$ cat src/rtl/pvci_arb2.sv
// Two-requester arbiter/sequencer for the 8-bit PVCI register port: one strobe per access,
// read data sampled WAIT_CYCLES after the strobe. Define PVCI_ARB_FIXED_PRIO_EN for fixed priority.
module pvci_arb2 #(
    parameter int unsigned WAIT_CYCLES = 1
) (
    input  logic        pclk,
    input  logic        presetn,
    input  logic [1:0]  req_valid,
    input  logic [1:0]  req_rd,
    input  logic [15:0] req_addr,
    input  logic [15:0] req_wd,
    output logic [1:0]  req_ack,
    output logic [7:0]  req_rdata,
    output logic [7:0]  pvci_addr,
    output logic [7:0]  pvci_wd,
    output logic        pvci_valid,
    output logic        pvci_rd,
    input  logic [7:0]  pvci_rdata,
    output logic        busy
);

    typedef enum logic [1:0] {IDLE, ISSUE, WAIT, DONE} state_t;

    state_t      state_q, state_d;
    logic        grant_q, grant_d;
    logic [3:0]  cnt_q, cnt_d;
    logic [7:0]  addr_q, addr_d;
    logic [7:0]  wd_q, wd_d;
    logic        rd_q, rd_d;
    logic [7:0]  rdata_q, rdata_d;
    logic        sel;

`ifdef PVCI_ARB_FIXED_PRIO_EN
    // Requester 0 always wins; requester 1 only when requester 0 is idle.
    always_comb begin
        sel = ~req_valid[0];
    end
`else
    logic last_q, last_d;

    // On contention the requester not granted last time wins.
    always_comb begin
        if (req_valid == 2'b11) begin
            sel = ~last_q;
        end else begin
            sel = req_valid[1];
        end
    end
`endif

    always_comb begin
        state_d = state_q;
        grant_d = grant_q;
        cnt_d   = cnt_q;
        addr_d  = addr_q;
        wd_d    = wd_q;
        rd_d    = rd_q;
        rdata_d = rdata_q;
`ifndef PVCI_ARB_FIXED_PRIO_EN
        last_d  = last_q;
`endif
        case (state_q)
            IDLE: begin
                if (req_valid != 2'b00) begin
                    grant_d = sel;
                    addr_d  = req_addr[{sel, 3'b000} +: 8];
                    wd_d    = req_wd[{sel, 3'b000} +: 8];
                    rd_d    = req_rd[sel];
                    state_d = ISSUE;
                end
            end
            ISSUE: begin
                cnt_d   = 4'(WAIT_CYCLES - 1);
                state_d = WAIT;
            end
            WAIT: begin
                if (cnt_q == 4'd0) begin
                    if (rd_q) begin
                        rdata_d = pvci_rdata;
                    end
                    state_d = DONE;
                end else begin
                    cnt_d = cnt_q - 4'd1;
                end
            end
            DONE: begin
`ifndef PVCI_ARB_FIXED_PRIO_EN
                last_d  = grant_q;
`endif
                state_d = IDLE;
            end
            default: state_d = IDLE;
        endcase
    end

    always_ff @(posedge pclk or negedge presetn) begin
        if (!presetn) begin
            state_q <= IDLE;
            grant_q <= 1'b0;
            cnt_q   <= 4'd0;
            addr_q  <= 8'h00;
            wd_q    <= 8'h00;
            rd_q    <= 1'b0;
            rdata_q <= 8'h00;
`ifndef PVCI_ARB_FIXED_PRIO_EN
            last_q  <= 1'b1;
`endif
        end else begin
            state_q <= state_d;
            grant_q <= grant_d;
            cnt_q   <= cnt_d;
            addr_q  <= addr_d;
            wd_q    <= wd_d;
            rd_q    <= rd_d;
            rdata_q <= rdata_d;
`ifndef PVCI_ARB_FIXED_PRIO_EN
            last_q  <= last_d;
`endif
        end
    end

    // Outputs decode registered state only, so reset drops the strobe immediately.
    assign pvci_valid = (state_q == ISSUE);
    assign busy       = (state_q != IDLE);
    assign req_ack    = (state_q == DONE) ? (grant_q ? 2'b10 : 2'b01) : 2'b00;
    assign pvci_addr  = addr_q;
    assign pvci_wd    = wd_q;
    assign pvci_rd    = rd_q;
    assign req_rdata  = rdata_q;

endmodule
$ cat config.mk
export PLATFORM = asap7
export DESIGN_NAME = pvci_arb2
export DESIGN_NICKNAME = d
export VERILOG_FILES = /design/src/rtl/pvci_arb2.sv
export SDC_FILE = /design/constraint.sdc
export NUM_CORES = 1
export LEC_CHECK = 0
export BUFFER_PORTS_ARGS = -buffer_cell BUFx4_ASAP7_75t_R
export CAP_MARGIN = 10
export CORE_AREA = 2 2 11.5 11.7
export CORNER = BC
export DETAILED_ROUTE_END_ITERATION = 8
export DIE_AREA = 0 0 13.5 13.7
export PLACE_DENSITY = 0.6
export SETUP_SLACK_MARGIN = 2.0
export SYNTH_ARGS = -nofsm -noshare
export SYNTH_HDL_FRONTEND = slang
export SYNTH_SLANG_ARGS = --single-unit
$ cat constraint.sdc
# times in ps, capacitances in fF
create_clock -name pclk -period 179 [get_ports pclk]
set_input_delay 35.8 -clock pclk [delete_from_list [all_inputs] [get_ports pclk]]
set_output_delay 35.8 -clock pclk [all_outputs]
set_load 1 [all_outputs]
$ cat asap7_excerpts/config.mk
# Some lines of asap7/config.mk
# A value set with ?= is a default, which the design's own settings replace.
export DONT_USE_CELLS          = *x1p*_ASAP7* *xp*_ASAP7*
export DONT_USE_CELLS          += SDF* ICG*
export IO_PLACER_H             ?= M4
export IO_PLACER_V             ?= M5
export MIN_ROUTING_LAYER       ?= M2
export MIN_CLK_ROUTING_LAYER   ?= M4
export MAX_ROUTING_LAYER       ?= M7
$ cat asap7_excerpts/tech.lef
# Some lines of asap7/lef/asap7_tech_1x_201209.lef
LAYER M1
  TYPE ROUTING ;
  DIRECTION VERTICAL ;
  PITCH 0.036 ;
  WIDTH 0.018 ;
END M1
LAYER M2
  TYPE ROUTING ;
  DIRECTION HORIZONTAL ;
  WIDTH 0.018 ;
  PITCH 0.045 0.036 ;
END M2
LAYER M3
  TYPE ROUTING ;
  DIRECTION VERTICAL ;
  PITCH 0.036 ;
  WIDTH 0.018 ;
END M3
LAYER M4
  TYPE ROUTING ;
  DIRECTION HORIZONTAL ;
  PITCH 0.048 ;
  WIDTH 0.024 ;
END M4
LAYER M5
  TYPE ROUTING ;
  DIRECTION VERTICAL ;
  PITCH 0.048 ;
  WIDTH 0.024 ;
END M5
LAYER M6
  TYPE ROUTING ;
  DIRECTION HORIZONTAL ;
  PITCH 0.064 ;
  WIDTH 0.032 ;
END M6
LAYER M7
  TYPE ROUTING ;
  DIRECTION VERTICAL ;
  PITCH 0.064 ;
  WIDTH 0.032 ;
  TYPE ROUTING ;
  DIRECTION VERTICAL ;
END M7
# Some lines of asap7/lef/asap7sc7p5t_28_R_1x_220121a.lef
SITE asap7sc7p5t
  CLASS CORE ;
  SIZE 0.054 BY 0.270 ;
END asap7sc7p5t
$ cat asap7_excerpts/setRC.tcl
# Some lines of asap7/setRC.tcl
# kohm/um and fF/um, for estimates until the routed wires are extracted.
set_layer_rc -layer M2 -resistance 4.62311E-02 -capacitance 1.84542E-01
set_layer_rc -layer M3 -resistance 3.63251E-02 -capacitance 1.53955E-01
set_layer_rc -layer M4 -resistance 2.03083E-02 -capacitance 1.89434E-01
set_layer_rc -layer M5 -resistance 1.93005E-02 -capacitance 1.71593E-01
set_layer_rc -layer M6 -resistance 1.18619E-02 -capacitance 1.76146E-01
set_layer_rc -layer M7 -resistance 1.25311E-02 -capacitance 1.47030E-01
set_wire_rc -signal -resistance 3.23151E-02 -capacitance 1.73323E-01
set_wire_rc -clock -resistance 5.13971E-02 -capacitance 1.44549E-01
$ cat asap7_excerpts/cells.lib
/* Parts of the Liberty data used for synthesis and timing (excerpt, values as in the source). It
   holds, for a selection of cell families, the type with the most instances after synthesis (run
   1). It also covers part of the worst setup path after layout (run 1). Some of that path's arcs
   have their delay table, with only the index points near the path's slews and loads. Units and
   nominal conditions, the same in each file, are given once. Other cells, attributes and tables are
   omitted. */
/* asap7/lib/NLDM/asap7sc7p5t_AO_RVT_FF_nldm_211120.lib.gz */
library (asap7sc7p5t_AO_RVT_FF_nldm_211120) {
  delay_model : table_lookup;
  capacitive_load_unit (1,ff);
  leakage_power_unit : "1pW";
  time_unit : "1ps";
  voltage_unit : "1V";
  nom_temperature : 0;
  nom_voltage : 0.77;
  operating_conditions (PVT_0P77V_0C) {
    process : 1;
    temperature : 0;
    voltage : 0.77;
  }
  cell (AOI21x1_ASAP7_75t_R) {
    area : 0.11664;
    leakage_power () {
      value : 80.7926;
    }
    pin (Y) {
      direction : output;
      function : "(!A1 * !B) + (!A2 * !B)";
    }
    pin (A1) {
      direction : input;
      capacitance : 1.23979;
    }
    pin (A2) {
      direction : input;
      capacitance : 1.08977;
    }
    pin (B) {
      direction : input;
      capacitance : 1.24162;
    }
  }
}
/* asap7/lib/NLDM/asap7sc7p5t_INVBUF_RVT_FF_nldm_220122.lib.gz */
library (asap7sc7p5t_INVBUF_RVT_FF_nldm_211120) {
  lu_table_template (delay_template_7x7_x1) {
    variable_1 : input_net_transition;
    variable_2 : total_output_net_capacitance;
  }
  cell (BUFx3_ASAP7_75t_R) {
    area : 0.08748;
    pin (Y) {
      direction : output;
      function : "A";
      timing () {
        related_pin : "A";
        timing_sense : positive_unate;
        timing_type : combinational;
        cell_fall (delay_template_7x7_x1) {
          index_1 ("5, 10");
          index_2 ("1.44, 2.88");
          values ( \
            "12.1753, 13.7857", \
            "13.7892, 15.4008" \
          );
        }
      }
    }
    pin (A) {
      direction : input;
      capacitance : 0.693513;
    }
  }
  cell (BUFx4_ASAP7_75t_R) {
    area : 0.10206;
    pin (Y) {
      direction : output;
      function : "A";
      timing () {
        related_pin : "A";
        timing_sense : positive_unate;
        timing_type : combinational;
        cell_rise (delay_template_7x7_x1) {
          index_1 ("10, 20");
          index_2 ("2.88, 5.76");
          values ( \
            "19.4929, 22.2241", \
            "22.6094, 25.2545" \
          );
        }
      }
    }
    pin (A) {
      direction : input;
      capacitance : 0.581966;
    }
  }
  cell (BUFx6f_ASAP7_75t_R) {
    area : 0.1458;
    pin (Y) {
      direction : output;
      function : "A";
      timing () {
        related_pin : "A";
        timing_sense : positive_unate;
        timing_type : combinational;
        cell_fall (delay_template_7x7_x1) {
          index_1 ("20, 40");
          index_2 ("2.88, 5.76, 11.52");
          values ( \
            "16.4406, 18.0847, 20.795", \
            "20.8547, 22.59, 25.426" \
          );
        }
      }
    }
    pin (A) {
      direction : input;
      capacitance : 1.33316;
    }
  }
  cell (INVx1_ASAP7_75t_R) {
    area : 0.04374;
    leakage_power () {
      value : 32.6162;
    }
    pin (Y) {
      direction : output;
      function : "!A";
    }
    pin (A) {
      direction : input;
      capacitance : 0.683716;
    }
  }
}
/* asap7/lib/NLDM/asap7sc7p5t_OA_RVT_FF_nldm_211120.lib.gz */
library (asap7sc7p5t_OA_RVT_FF_nldm_211120) {
  cell (OA21x2_ASAP7_75t_R) {
    area : 0.10206;
    leakage_power () {
      value : 118.393;
    }
    pin (Y) {
      direction : output;
      function : "(A1 * B) + (A2 * B)";
    }
    pin (A1) {
      direction : input;
      capacitance : 0.618357;
    }
    pin (A2) {
      direction : input;
      capacitance : 0.64849;
    }
    pin (B) {
      direction : input;
      capacitance : 0.636321;
    }
  }
}
/* asap7/lib/NLDM/asap7sc7p5t_SIMPLE_RVT_FF_nldm_211120.lib.gz */
library (asap7sc7p5t_SIMPLE_RVT_FF_nldm_250407) {
  lu_table_template (delay_template_7x7) {
    variable_1 : input_net_transition;
    variable_2 : total_output_net_capacitance;
  }
  cell (NAND2x1_ASAP7_75t_R) {
    area : 0.08748;
    cell_leakage_power : 73.0228;
    leakage_power () {
      value : 73.0228;
    }
    pin (Y) {
      direction : output;
      function : "(!A) + (!B)";
    }
    pin (A) {
      direction : input;
      capacitance : 1.07898;
    }
    pin (B) {
      direction : input;
      capacitance : 1.08055;
    }
  }
  cell (NAND2x2_ASAP7_75t_R) {
    area : 0.1458;
    pin (Y) {
      direction : output;
      function : "(!A) + (!B)";
      timing () {
        related_pin : "A";
        timing_sense : negative_unate;
        timing_type : combinational;
        cell_rise (delay_template_7x7) {
          index_1 ("5, 10");
          index_2 ("1.44, 2.88");
          values ( \
            "7.70223, 9.71987", \
            "9.34862, 11.3785" \
          );
        }
      }
    }
    pin (A) {
      direction : input;
      capacitance : 2.09909;
    }
    pin (B) {
      direction : input;
      capacitance : 2.22176;
    }
  }
}
/* asap7/lib/NLDM/asap7sc7p5t_SEQ_RVT_FF_nldm_220123.lib */
library (asap7sc7p5t_SEQ_RVT_FF_nldm_220123) {
  lu_table_template (delay_template_7x7) {
    variable_1 : input_net_transition;
    variable_2 : total_output_net_capacitance;
  }
  cell (DFFASRHQNx1_ASAP7_75t_R) {
    area : 0.37908;
    leakage_power () {
      value : 190.671;
    }
    pin (QN) {
      direction : output;
      function : "IQN";
      timing () {
        related_pin : "CLK";
        timing_sense : non_unate;
        timing_type : rising_edge;
        cell_fall (delay_template_7x7) {
          index_1 ("10, 20, 40");
          index_2 ("0.72, 1.44, 2.88, 5.76");
          values ( \
            "38.0546, 41.9779, 48.2945, 57.9249", \
            "40.8568, 44.7739, 51.0991, 60.73", \
            "45.0069, 48.9207, 55.2367, 64.8754" \
          );
        }
      }
    }
    pin (CLK) {
      direction : input;
      capacitance : 0.503152;
    }
    pin (D) {
      direction : input;
      capacitance : 0.623429;
    }
    pin (RESETN) {
      direction : input;
      capacitance : 0.802909;
    }
    pin (SETN) {
      direction : input;
      capacitance : 1.16446;
    }
    ff (IQN,IQNN) {
      clear : "!SETN";
      clocked_on : "CLK";
      next_state : "!D";
      preset : "!RESETN";
    }
  }
}
* Use of the excerpt's cells after synthesis (run 1)
** Instances and area
- DFFASRHQNx1 :: number 33, area 12.510 um2
- INVx1 :: number 33, area 1.443 um2
- NAND2x1 :: number 29, area 2.537 um2
- AOI21x1 :: number 18, area 2.100 um2
- OA21x2 :: number 9, area 0.919 um2
- BUFx6f :: number 4, area 0.583 um2
- NAND2x2 :: number 2, area 0.292 um2
- BUFx4 :: number 1, area 0.102 um2
- other types (20) :: number 46, area 5.905 um2
- total :: number 175, area 26.390 um2

* Cell delays on the worst setup path of the routed design (run 1)
Extracted parasitics: loads include the wires, and delays are computed at the effective capacitance, not at the whole load.
** Launch
- Path kind :: flip-flop to output port
- Clock arrival at the launching flip-flop :: 36.4 ps
** Arcs
- DFFASRHQNx1 :: pins CLK->QN, transitions rise->fall, input wire delay 0.0 ps, slew at the input 22.7 ps, fanout 2, load 2.06 fF, cell delay 48.0 ps, output arrival 84.4 ps
- BUFx6f :: pins A->Y, transitions fall->fall, input wire delay 0.1 ps, slew at the input 22.9 ps, fanout 5, load 4.94 fF, cell delay 18.0 ps, output arrival 102.5 ps
- BUFx3 :: pins A->Y, transitions fall->fall, input wire delay 0.7 ps, slew at the input 8.8 ps, fanout 2, load 2.71 fF, cell delay 14.7 ps, output arrival 117.9 ps
- NAND2x2 :: pins A->Y, transitions fall->rise, input wire delay 0.2 ps, slew at the input 8.0 ps, fanout 3, load 2.11 fF, cell delay 9.6 ps, output arrival 127.7 ps
- BUFx4 :: pins A->Y, transitions rise->rise, input wire delay 0.1 ps, slew at the input 11.6 ps, fanout 1, load 1.48 fF, cell delay 18.6 ps, output arrival 146.5 ps
** End of the path
- Data arrival time :: 146.7 ps
- Data required time :: 143.2 ps
- Setup slack :: -3.5 ps

==> results of run 1 <==
-- layer usage --
layer,vias to the layer above,share of wire,global-route usage
M7,-,0,0
M6,0,0,0
M5,0,0.061,0.0178
M4,41,0.13,0.0330
M3,116,0.44,0.0754
M2,1074,0.36,0.0803
M1,773,-,-
-- cell families (layout without fill, tap and decap cells) --
family,after synthesis,after routing,synth area share
DFF,33,33,0.474
and+or+nand+nor,41,41,0.144
buffers and inverters,44,131,0.122
AOI/OAI and AO/OA,55,55,0.252
xor gates and xnor gates,1,1,0.00608
other,1,33,0.00166
-- cell type report --
cell class	instances	area [µm²]
fillers	492	50.4
flip-flops and latches	33	12.5
multi-input cells	97	10.8
repair buffers	91	9.45
well taps	70	2.04
inverters	33	1.46
tie cells	33	1.44
clock buffers	6	0.539
clock inverters	1	0.0875
-- worst max path at each step --
| stage | to | slack (ps) | cells after the start |
|---|---|---|---|
| floorplan | req_rdata[1] | 6 | 6 |
| global placement | pvci_addr[3] | 13 | 6 |
| detailed placement | pvci_addr[6] | 11 | 5 |
| CTS | busy | -5 | 4 |
| global route | busy | -11 | 4 |
| finish | busy | -4 | 4 |
-- repair_timing --
item                                    4_1_cts  5_1_grt
endpoints found under the setup margin        4       22
setup buffers                                 6        0
gates resized for setup                       9        5
cloned                                        0        2
-- metrics by stage --
step / power (µW) / util / std cells / hold WS [ps] / setup WS (ps)
5_1_grt: 1730 / 0.432 / 364 / 0.426 / -11.1
6_report: 1650 / 0.432 / 364 / 1.84 / -3.54
3_3_place_gp: 1420 / 0.412 / 349 / 38.5 / 13.2
2_1_floorplan: 1170 / - / 207 / 10.0 / 5.86
4_1_cts: 1650 / 0.429 / 362 / 5.97 / -4.64
3_5_place_dp: 1430 / 0.412 / 349 / 38.5 / 10.7
-- power breakdown --
part	switching, µW	internal [µW]	total (µW)
combinational	414	514	928
sequential	102	462	564
clock	94.4	66.3	161
-- synth_stat cells (all sizes together) --
master and count:
OR5 1, INV 33, OAI21 1, NOR2 2
OAI22 1, AO32 2, NAND2 31, AOI22 17
OA211 2, XOR2 1, BUF 11, OR4 1
AND5 1, AND3 1, DFFASRHQN 33, AOI21 18
OR3 2, AO21 5, OA21 9, TIEHI 1
AND2 1, OR2 1
-- state kept, by name, summed over array words and instances (netlist names) --
name and cells:
pvci_addr 8, pvci_wd 8, state_q 2, grant_q 1, last_q 1, req_rdata 8, pvci_rd 1, cnt_q 4
==> results, run 1 <==
- The flow ran to the end, but the final reports show violations.
- The checks that failed: negative setup slack.
- The synthesized design spends more area on one cell type than any other, namely DFFASRHQNx1_ASAP7_75t_R.
- After the first detailed-routing iteration, the DRC count stood at about 40.
- The top cell type's share of synthesized area is 0.474.
- The startpoint of the worst register-to-register path is state_q[0].
- The end of the worst register-to-register path is pvci_addr[7].
- Headroom to the max-slew limit came out at 0.744.
- The data required time of the critical path is 143 ps.
- The post-detailed-route DRC marker count is 0.
- The starting utilization of the core area is 0.297.
- For flop-to-flop paths, the worst setup slack is -2 ps.
- The critical path starts at state_q[0].
- The number of H-tree branching levels is 2.
- For this run, the register share of the synthesized area comes to 0.474.
- The final antenna-violating net count is 0.
- After synthesis, the netlist uses 28 different library cells.
- The clock drives 33 sinks.
- The final design area excluding fillers is between 30 and 40 µm².
- The wire-length estimate of the detail-placed layout is about 500 µm.
- The source-to-sink clock delay at the later pin of the worst-skew pair is between 30 and 40 ps.
- The largest individual stage delay along the critical path comes from the cell DFFASRHQNx1_ASAP7_75t_R.
- The via-per-instance ratio is between 5 and 6.
- At the pin with the least slew margin, the transition time is around 82 ps.
- After clock tree synthesis, the clock-pin slew on the worst setup and hold paths is roughly 23 ps.
- The portion of the clock cycle consumed by the worst path in the final layout is 1.02.
- Clock skew on the completed layout was measured at approximately 2.5 ps.
- The start-to-end type of the worst setup path is reg2out.
- The post-synthesis cell area is ~26 µm².
- The worst-case setup margin in the final layout is -3.54 ps.
- After global routing the overflow that remains totals 0.
- Entering global routing, the biggest net connects 34 pins.
- The first-pass GRT wire length is 1010 µm.
- In the post-synthesis netlist, the biggest area contributors are DFFASRHQNx1_ASAP7_75t_R (47%), NAND2x1_ASAP7_75t_R (9.6%), AOI22x1_ASAP7_75t_R (9.4%).
- Along the worst path, the maximum fanout reaches 5.
- The area added between synthesis and finish is 45.3%.
- Leaving out fill and tap cells, the most frequent cell in the layout is BUFx4_ASAP7_75t_R.
- Broken down by cell family, the worst path's largest delay share belongs to buffers and inverters.
- In the layout the commonest cells are BUFx4_ASAP7_75t_R (72), DFFASRHQNx1_ASAP7_75t_R (33), TIEHIx1_ASAP7_75t_R (33).
- The count of buffers added on input and output ports is 74.
- The number of instances in the synthesized netlist is 175.
- The number of cells on the worst reg-to-reg path is 7.
- In the global route stage, overall resource usage came out at 0.0416.
- The CTS root buffer is BUFx2_ASAP7_75t_R.
- The die is between 10 and 15 µm tall.
- The number of global-route vias before repair is between 1500 and 2000.
- In this run the count of I/O pins placed on the die edge is 75.
- The synthesized design contains 33 register bits.
- The number of buffer and inverter instances along the worst setup path is 3.
- The element type at the critical path end is an output port.
- The max-slew violation count is 0.
- The final count of hold timing violations is 0.
- Max-cap violations in this run came to 0.
- The area of placed instances is 36.6 µm².
- The sum of negative setup slack is -14.8 ps.
- The number of CTS-inserted buffers is 5.
- The congestion estimate from routability-driven global placement came to approximately 0.55.
- TritonCTS built the clock tree.
- After layout, the minimum clock period comes to roughly 180 ps.
- Timing would allow up to approximately 5500 MHz.
- The first TritonRoute pass finished after 2 iterations.
- The row count is 35.
- The total area inside the core boundary comes to between 80 and 90 µm².
- The length of routed wiring on M2 is approximately 230 µm.
- The final layout contains 340 nets.
- The kind of start point of the critical path is a flop.
- Walking the worst path, the cells encountered are BUFx6f -> BUFx3 -> NAND2x2 -> BUFx4.
- The setup violation total in the final timing report is 8.
- Dividing total power by cell area gives a power density of between 40000 and 50000 nW/µm².
- The routed design has 638 µm of wire.
- The detailed router placed roughly 2000 vias in this run.
- The routed wire length on M3 is about 280 µm.
- The delay of the slowest critical-path stage is 48 ps.
- Setup repair after global routing could not meet its margin everywhere.
- The arrival time of the worst setup path is between 100 and 150 ps.
- The worst hold path belongs to the class in2async.
- For this run, the number of Yosys warnings is 1.
- VDD sags by at most 6.59 mV.
- Dividing the synthesized area by the synthesized cell count gives ~0.15 µm².
- The die width is 13.5 µm.
- Dividing the detail-routed wire length by the instance count gives roughly 1.8 µm.
- The maximum number of buffers from clock root to sink is 2.
- In this run the static leakage power is around 0.02 µW.
- The wire length on M4 is roughly 85 µm.
- The area of the die is 185 µm².
- Buffers inserted to repair hold after CTS numbered 0.
- The antenna cell count is 0.
- The fraction of final layout cells with drive strength greater than 1 is 0.401.
Power figures use the tool's default switching activity.
==> inputs of run 2 (changes only) <==
--- a/config.mk
+++ b/config.mk
@@ -11,7 +11,7 @@
 export CORNER = BC
 export DETAILED_ROUTE_END_ITERATION = 8
 export DIE_AREA = 0 0 13.5 13.7
-export PLACE_DENSITY = 0.6
+export PLACE_DENSITY = 0.58
 export SETUP_SLACK_MARGIN = 2.0
 export SYNTH_ARGS = -nofsm -noshare
 export SYNTH_HDL_FRONTEND = slang
==> constraint.sdc (replaced) <==
# times in ps, capacitances in fF
create_clock -name pclk -period 230 [get_ports pclk]
set_input_delay 46 -clock pclk [delete_from_list [all_inputs] [get_ports pclk]]
set_output_delay 46 -clock pclk [all_outputs]
set_load 1 [all_outputs]
==> run 2 against run 1 <==
Net effect:
- the flow now finishes without violations
- wire length down 5.2%
- clock skew rose by 0.48 ps
- via count shrank 4.7%
- sequential power down 20%
- clock power is 4% higher
- sequential share of layout area up 0.94 points
- non-clock buffer count fell by 9
- total power is 24% lower
- die area stayed put
- critical path type unchanged
- global-route usage shrank 0.067 points
- clock-buffer cell count rose by 2
==> results, run 2 (synthesized netlist as in run 1, its figures left out) <==
- The CTS root buffer was BUFx2_ASAP7_75t_R (unchanged).
- The overall global routing resource usage is 0.0409 (was 0.0416).
- The maximum number of buffers from clock root to sink is 2 (unchanged).
- The post-detailed-route DRC marker count is 0 (unchanged).
- The number of sinks on the clock net was 33 (unchanged).
- Outcome: completed (was finished, violations left).
- The number of buffers inserted by hold repair at cts was 0 (unchanged).
- The top fanout value on the critical path is 10 (was 5).
- The number of inserted filler cells in the final layout was 486 (was 492).
- The total half-perimeter wirelength after legalization and detailed placement is 488 µm (was 499 µm).
- The antenna cell count was 0 (unchanged).
- The starting utilization of the core area is 0.297 (unchanged).
- The number of global-route vias before repair is 1874 (was 1959).
- The reported max-cap violation count came to 0 (unchanged).
- The overflow left after global routing is 0 (unchanged).
- The count of input and output buffers is 74 (unchanged).
- The source-to-sink clock delay at the later pin of the worst-skew pair is 37 ps (about the same).
- The via-per-instance ratio came to 5.37 (was 5.51).
- The leading cell type in the layout, fill and taps excluded is BUFx4_ASAP7_75t_R (unchanged).
- The number of H-tree branching levels is 2 (unchanged).
- The first-pass GRT wire length is 970 µm (was 1010 µm).
- The net count reported at finish came to 331 (was 340).
- Cell-by-cell listing of the critical path: OR2x2 -> NOR2x1 -> BUFx4 (was BUFx6f -> BUFx3 -> NAND2x2 -> BUFx4).
- The final count of hold timing violations was 0 (unchanged).
- The overall via count from detail_route is 1910 (was 2004).
- The leakage power total is 0.0185 µW (was 0.0201 µW).
- The area added between synthesis and finish is 41.2% (was 45.3%).
- The area inside the core boundary is 88.8 µm² (unchanged).
- The number of CTS-inserted buffers is 5 (unchanged).
- The area of the die came to 185 µm² (unchanged).
- The number of top-level pins is 75 (unchanged).
- The worst-path cell with the longest stage delay was DFFASRHQNx1_ASAP7_75t_R (unchanged).
- The routed wire length is 605 µm (was 638 µm).
- Most frequent cells in the layout: BUFx4_ASAP7_75t_R (74), INVx1_ASAP7_75t_R (33), DFFASRHQNx1_ASAP7_75t_R (33), TIEHIx1_ASAP7_75t_R (33), NAND2x1_ASAP7_75t_R (29) (was BUFx4_ASAP7_75t_R (72), DFFASRHQNx1_ASAP7_75t_R (33), TIEHIx1_ASAP7_75t_R (33)).
- The cell class contributing the biggest share of worst-path delay was flip-flops (was buffers and inverters).
- The setup violation total in the final timing report is 0 (was 8).
- The power density relative to cell area was 33800 nW/µm² (was 43100 nW/µm²).
- Dividing the final minimum period by the clock period gives 0.957.
- The total design power is 1260 µW (was 1650 µW).
- RSZ-0062 raised after global routing: no (was yes).
- The clock slew seen by the registers of the worst setup and hold paths is 24 ps (was 23 ps).
- The worst setup skew after layout is 3.03 ps (was 2.54 ps).
- The maximum number of pins on one net before global-route repair came to 34 (unchanged).
- The sum of negative setup slack was 0 ps (was -14.8 ps).
- The first-pass iteration count of the detailed router is 2 (unchanged).
- The kind of start point of the critical path is a flop (unchanged).
- The worst hold slack is 12.7 ps (was 1.84 ps).
- The type of the tightest min-delay check is in2async (unchanged).
- The worst ir drop on vdd is 6.73 mV (was 6.59 mV).
- The relative max-transition margin is 0.740 (was 0.744).
- The post-route minimum period is ~220 ps.
- The row count is 35 (unchanged).
- The max-slew violation count is 0 (unchanged).
- The fraction of final layout cells with drive strength greater than 1 is 0.374 (was 0.401).
- The final routed wire length divided by cell count was 1.70 µm (was 1.75 µm).
- The delay of the slowest critical-path stage was 69 ps (was 48 ps).
- The achievable clock frequency is 4540 MHz.
- The final antenna-violating net count was 0 (unchanged).
- The number of buffer and inverter instances along the worst setup path is 1 (was 3).
- The placer congestion estimate is 0.545 (was 0.554).
- The chip height came to 13.7 µm (unchanged).
- The start-to-end type of the worst setup path is reg2out (unchanged).
- The number of design-rule violations left by the first detailed-router iteration was 55 (was 41).
- The TritonCTS clock tree is built (unchanged).
- The element type at the critical path end is an output port (unchanged).
- The post-layout utilization of the core was 0.420 (was 0.432).
- The actual transition at the worst max-transition pin is 83.2 ps (was 82.0 ps).
- The data required time of the critical path is 184 ps (was 143 ps).
- The die width came to 13.5 µm (unchanged).
- The arrival time of the worst setup path is 174 ps (was 147 ps).
## run 2: cell type report
type                    instances  area [µm²]  area share
clock buffers                   8       0.904      0.0243
inverters                      33        1.44      0.0387
repair buffers                 82        8.31       0.223
well taps                      70        2.04      0.0548
multi-input cells              97        10.6       0.285
flip-flops and latches         33        12.5       0.336
tie cells                      33        1.44      0.0387
## run 2: through the flow
step,std cells,worst slack (ps),instance area (µm²)
floorplan,207,56.9,27.8
detailed placement,344,39.1,36.0
global route,356,2.61,37.3
global placement,344,41.3,36.0
finish,356,9.78,37.3
CTS,352,6.23,36.9
## run 2: worst paths after layout
kind | depth (start not counted) | slack (ps) | from | end
max | 3 | 10 | state_q[1] | req_ack[0]
min | 1 | 13 | presetn | req_rdata[2]
max reg2reg | 6 | 25 | state_q[0] | pvci_wd[7]
min reg2reg | 1 | 39 | pvci_addr[2] | pvci_addr[2]
max in group asynchronous | 1 | 175 | presetn | last_q
min in group pclk | 2 | 25 | pvci_rdata[2] | req_rdata[2]
## run 2: power breakdown
part	internal, µW	total (µW)	switching (µW)
logic	356	642	286
clock network	93.2	167	73.7
registers	359	452	92.4
## run 2: worst register-to-register path, delay by kind of cell, from the launching register on
family | cells | stage delay (ps)
AO/OA/AOI/OAI | 3 | 58
buffers and inverters | 2 | 57
flip-flops | 1 | 65
AND/OR/NAND/NOR | 1 | 10
## run 2: per-layer routing
metal / up-vias / wire length, µm / share of wire / GRT usage
M7: - / 0 / 0 / 0
M5: 0 / 49 / 0.081 / 0.0214
M2: 999 / 225 / 0.37 / 0.0835
M4: 47 / 77 / 0.13 / 0.0306
M3: 108 / 252 / 0.42 / 0.0689
M1: 756 / - / - / -
M6: 0 / 0 / 0 / 0
## run 2: what timing repair did
item                                    CTS  global route
endpoints found under the setup margin    0             1
resized for setup                         0             0
setup buffers                             0             4
==> inputs of run 3 (changes only) <==
--- a/config.mk
+++ b/config.mk
@@ -7,12 +7,13 @@
 export LEC_CHECK = 0
 export BUFFER_PORTS_ARGS = -buffer_cell BUFx4_ASAP7_75t_R
 export CAP_MARGIN = 10
-export CORE_AREA = 2 2 11.5 11.7
+export CORE_AREA = 2 2 10.3 10.5
 export CORNER = BC
 export DETAILED_ROUTE_END_ITERATION = 8
-export DIE_AREA = 0 0 13.5 13.7
-export PLACE_DENSITY = 0.58
+export DIE_AREA = 0 0 12.3 12.5
+export PLACE_DENSITY = 0.71
 export SETUP_SLACK_MARGIN = 2.0
+export SKIP_LAST_GASP = 1
 export SYNTH_ARGS = -nofsm -noshare
 export SYNTH_HDL_FRONTEND = slang
 export SYNTH_SLANG_ARGS = --single-unit
==> run 3 against run 2 <==
Net effect:
- critical path depth is the same
- cell count shrank 3.7%
- non-clock buffer count shrank 2
- die area shrank 17%
- fmax grew 0.90%
- sequential share of layout area grew 0.70 points
- via count grew 4.7%
- clock power shrank 27%
- register-to-register slack gained 4 ps
- sequential power is essentially flat
- largest power group unchanged
- highest routed layer unchanged
==> results, run 3 (synthesized netlist as in run 1, its figures left out) <==
- The max-slew violation count came to 0 (unchanged).
- The first-pass GRT wire length came to 950 µm (was 970 µm).
- The total half-perimeter wirelength after legalization and detailed placement is 480 µm (was 488 µm).
- The area inside the core boundary is 66.5 µm² (was 88.8 µm²).
- The portion of the clock cycle consumed by the worst path in the final layout is 0.949 (was 0.957).
- The routed wire length was 597 µm (was 605 µm).
- The placer congestion estimate is 0.567 (was 0.545).
- The post-route minimum period is 218 ps (was 220 ps).
- The startpoint of the worst register-to-register path is state_q[0] (unchanged).
- The area of placed instances is 35.6 µm² (was 36.0 µm²).
- Outcome: completed (unchanged).
- The setup violation total in the final timing report is 0 (unchanged).
- The routed wire length on M3 is 261 µm (was 252 µm).
- The logic depth of the worst register-to-register path is 6 (unchanged).
- The number of global-route vias before repair is 1901 (was 1874).
- The number of buffer and inverter instances along the worst setup path is 1 (unchanged).
- The number of CTS-inserted buffers is 5 (unchanged).
- The number of inserted filler cells in the final layout is 379 (was 486).
- The end of the worst register-to-register path is req_rdata[6] (was pvci_wd[7]).
- The power density relative to cell area came to 33200 nW/µm² (was 33800 nW/µm²).
- The data required time of the critical path came to 184 ps (about the same).
- Most frequent cells in the layout: BUFx4_ASAP7_75t_R (74), INVx1_ASAP7_75t_R (33), DFFASRHQNx1_ASAP7_75t_R (33), TIEHIx1_ASAP7_75t_R (33), NAND2x1_ASAP7_75t_R (29) (unchanged).
- The type of the tightest min-delay check is in2async (unchanged).
- The final count of hold timing violations is 0 (unchanged).
- The clock slew seen by the registers of the worst setup and hold paths is 21 ps (was 24 ps).
- The number of sinks on the clock net is 33 (unchanged).
- The buffer count from post-CTS setup fixing came to 0 (unchanged).
- The fraction of final layout cells with drive strength greater than 1 is 0.367 (was 0.374).
- Cell-by-cell listing of the critical path: OR2x2 -> NOR2x1 -> BUFx4 (unchanged).
- The die width was 12.3 µm (was 13.5 µm).
- The via-per-instance ratio is 5.83 (was 5.37).
- The kind of start point of the critical path is a flop (unchanged).
- The post-layout utilization of the core is 0.549 (was 0.420).
- The row count is 30 (was 35).
- The number of top-level pins is 75 (unchanged).
- The relative max-transition margin is 0.721 (was 0.740).
- The post-cts gate resize count is 0 (unchanged).
- The worst ir drop on vdd is 5.82 mV (was 6.73 mV).
- The area of the die is 154 µm² (was 185 µm²).
- The worst setup skew after layout came to 2.88 ps (was 3.03 ps).
- The first-pass iteration count of the detailed router was 3 (was 2).
- The actual transition at the worst max-transition pin came to 89.3 ps (was 83.2 ps).
- RSZ-0062 raised after global routing: no (unchanged).
- The element type at the critical path end was an output port (unchanged).
- The overall global routing resource usage is 0.0485 (was 0.0409).
- The leakage power total is 0.0181 µW (was 0.0185 µW).
- The wire length on M4 is 75 µm (was 77 µm).
- The post-detailed-route DRC marker count was 0 (unchanged).
- The reported max-cap violation count is 0 (unchanged).
- The overflow left after global routing came to 0 (unchanged).
- The area added between synthesis and finish was 38.3% (was 41.2%).
- The maximum number of pins on one net before global-route repair came to 37 (was 34).
- The number of design-rule violations left by the first detailed-router iteration was 53 (was 55).
- The area used by multi-input combinational logic is 10.6 µm² (unchanged).
- The maximum number of buffers from clock root to sink is 2 (unchanged).
- The final design area excluding fillers came to 36.5 µm² (was 37.3 µm²).
- The worst setup slack for register-to-register paths is 29 ps (was 25 ps).
- The net count reported at finish is 329 (was 331).
- The worst-path cell with the longest stage delay is DFFASRHQNx1_ASAP7_75t_R (unchanged).
- The footprint of the flip-flops and latches is 12.5 µm² (unchanged).
- The achievable clock frequency was 4580 MHz (was 4540 MHz).
- The sum of negative setup slack is 0 ps (unchanged).
- The start-to-end type of the worst setup path is reg2out (unchanged).
- The cell class contributing the biggest share of worst-path delay was flip-flops (unchanged).
- The number of H-tree branching levels was 2 (unchanged).
- The source-to-sink clock delay at the later pin of the worst-skew pair is 36 ps (was 37 ps).
- The overall via count from detail_route is 2000 (was 1910).
- The leading cell type in the layout, fill and taps excluded is BUFx4_ASAP7_75t_R (unchanged).
- The CTS root buffer is BUFx2_ASAP7_75t_R (unchanged).
- The delay of the slowest critical-path stage is 70 ps (was 69 ps).
- The starting utilization of the core area is 0.397 (was 0.297).
- The arrival time of the worst setup path came to 172 ps (was 174 ps).
- The TritonCTS clock tree was built (unchanged).
- The antenna cell count came to 0 (unchanged).
- The final antenna-violating net count came to 0 (unchanged).
- The count of input and output buffers came to 74 (unchanged).
- The chip height is 12.5 µm (was 13.7 µm).
- The number of buffers inserted by hold repair at cts is 0 (unchanged).
- The length of routed wiring on M2 is 203 µm (was 225 µm).
- The top fanout value on the critical path is 10 (unchanged).
- The final routed wire length divided by cell count was 1.74 µm (was 1.70 µm).
## run 3: cell types whose count changed in the layout (fill, tap and decap cells not counted)
cell / change
BUFx8_ASAP7_75t_R: +1
BUFx3_ASAP7_75t_R: -2
BUFx12_ASAP7_75t_R: -2
## run 3: layout make-up
cell class | count | area share
clock buffer | 7 | 0.0168
sequential | 33 | 0.343
inverter | 33 | 0.0395
timing repair buffer | 80 | 0.223
tap | 60 | 0.0479
tie | 33 | 0.0395
multi-input combinational | 97 | 0.291
## run 3: layer usage
| metal | part of all wire | global-route usage | up-vias |
|---|---|---|---|
| M7 | 0 | 0 | - |
| M6 | 0 | 0 | 0 |
| M5 | 0.095 | 0.0282 | 0 |
| M4 | 0.13 | 0.0325 | 41 |
| M3 | 0.44 | 0.0904 | 130 |
| M2 | 0.34 | 0.0888 | 1078 |
| M1 | - | - | 751 |
## run 3: report_power, final
group          internal (µW)  switching [µW]
Sequential               360            95.0
Combinational            353             284
Clock                   54.3            67.4
## run 3: worst max-delay path by stage
| stage | startpoint | slack, ps | endpoint | depth (start not counted) |
|---|---|---|---|---|
| floorplan | cnt_q[1] | 57 | req_rdata[1] | 6 |
| global placement | state_q[0] | 44 | req_rdata[1] | 5 |
| detailed placement | state_q[0] | 40 | req_rdata[6] | 5 |
| CTS | state_q[0] | 8 | req_ack[0] | 3 |
| global route | state_q[1] | 4 | req_ack[0] | 3 |
| finish | state_q[1] | 12 | req_ack[0] | 3 |
## run 3: metrics by stage
stage	std cells	setup WS, ps	power (µW)	hold slack (ps)
final	343	11.7	1210	16.8
after global routing	343	4.08	1270	14.7
after detailed placement	333	40.2	1090	38.5
after global placement	333	43.9	1080	38.4
after floorplan	207	56.9	914	20.2
after CTS	340	7.81	1210	17.2
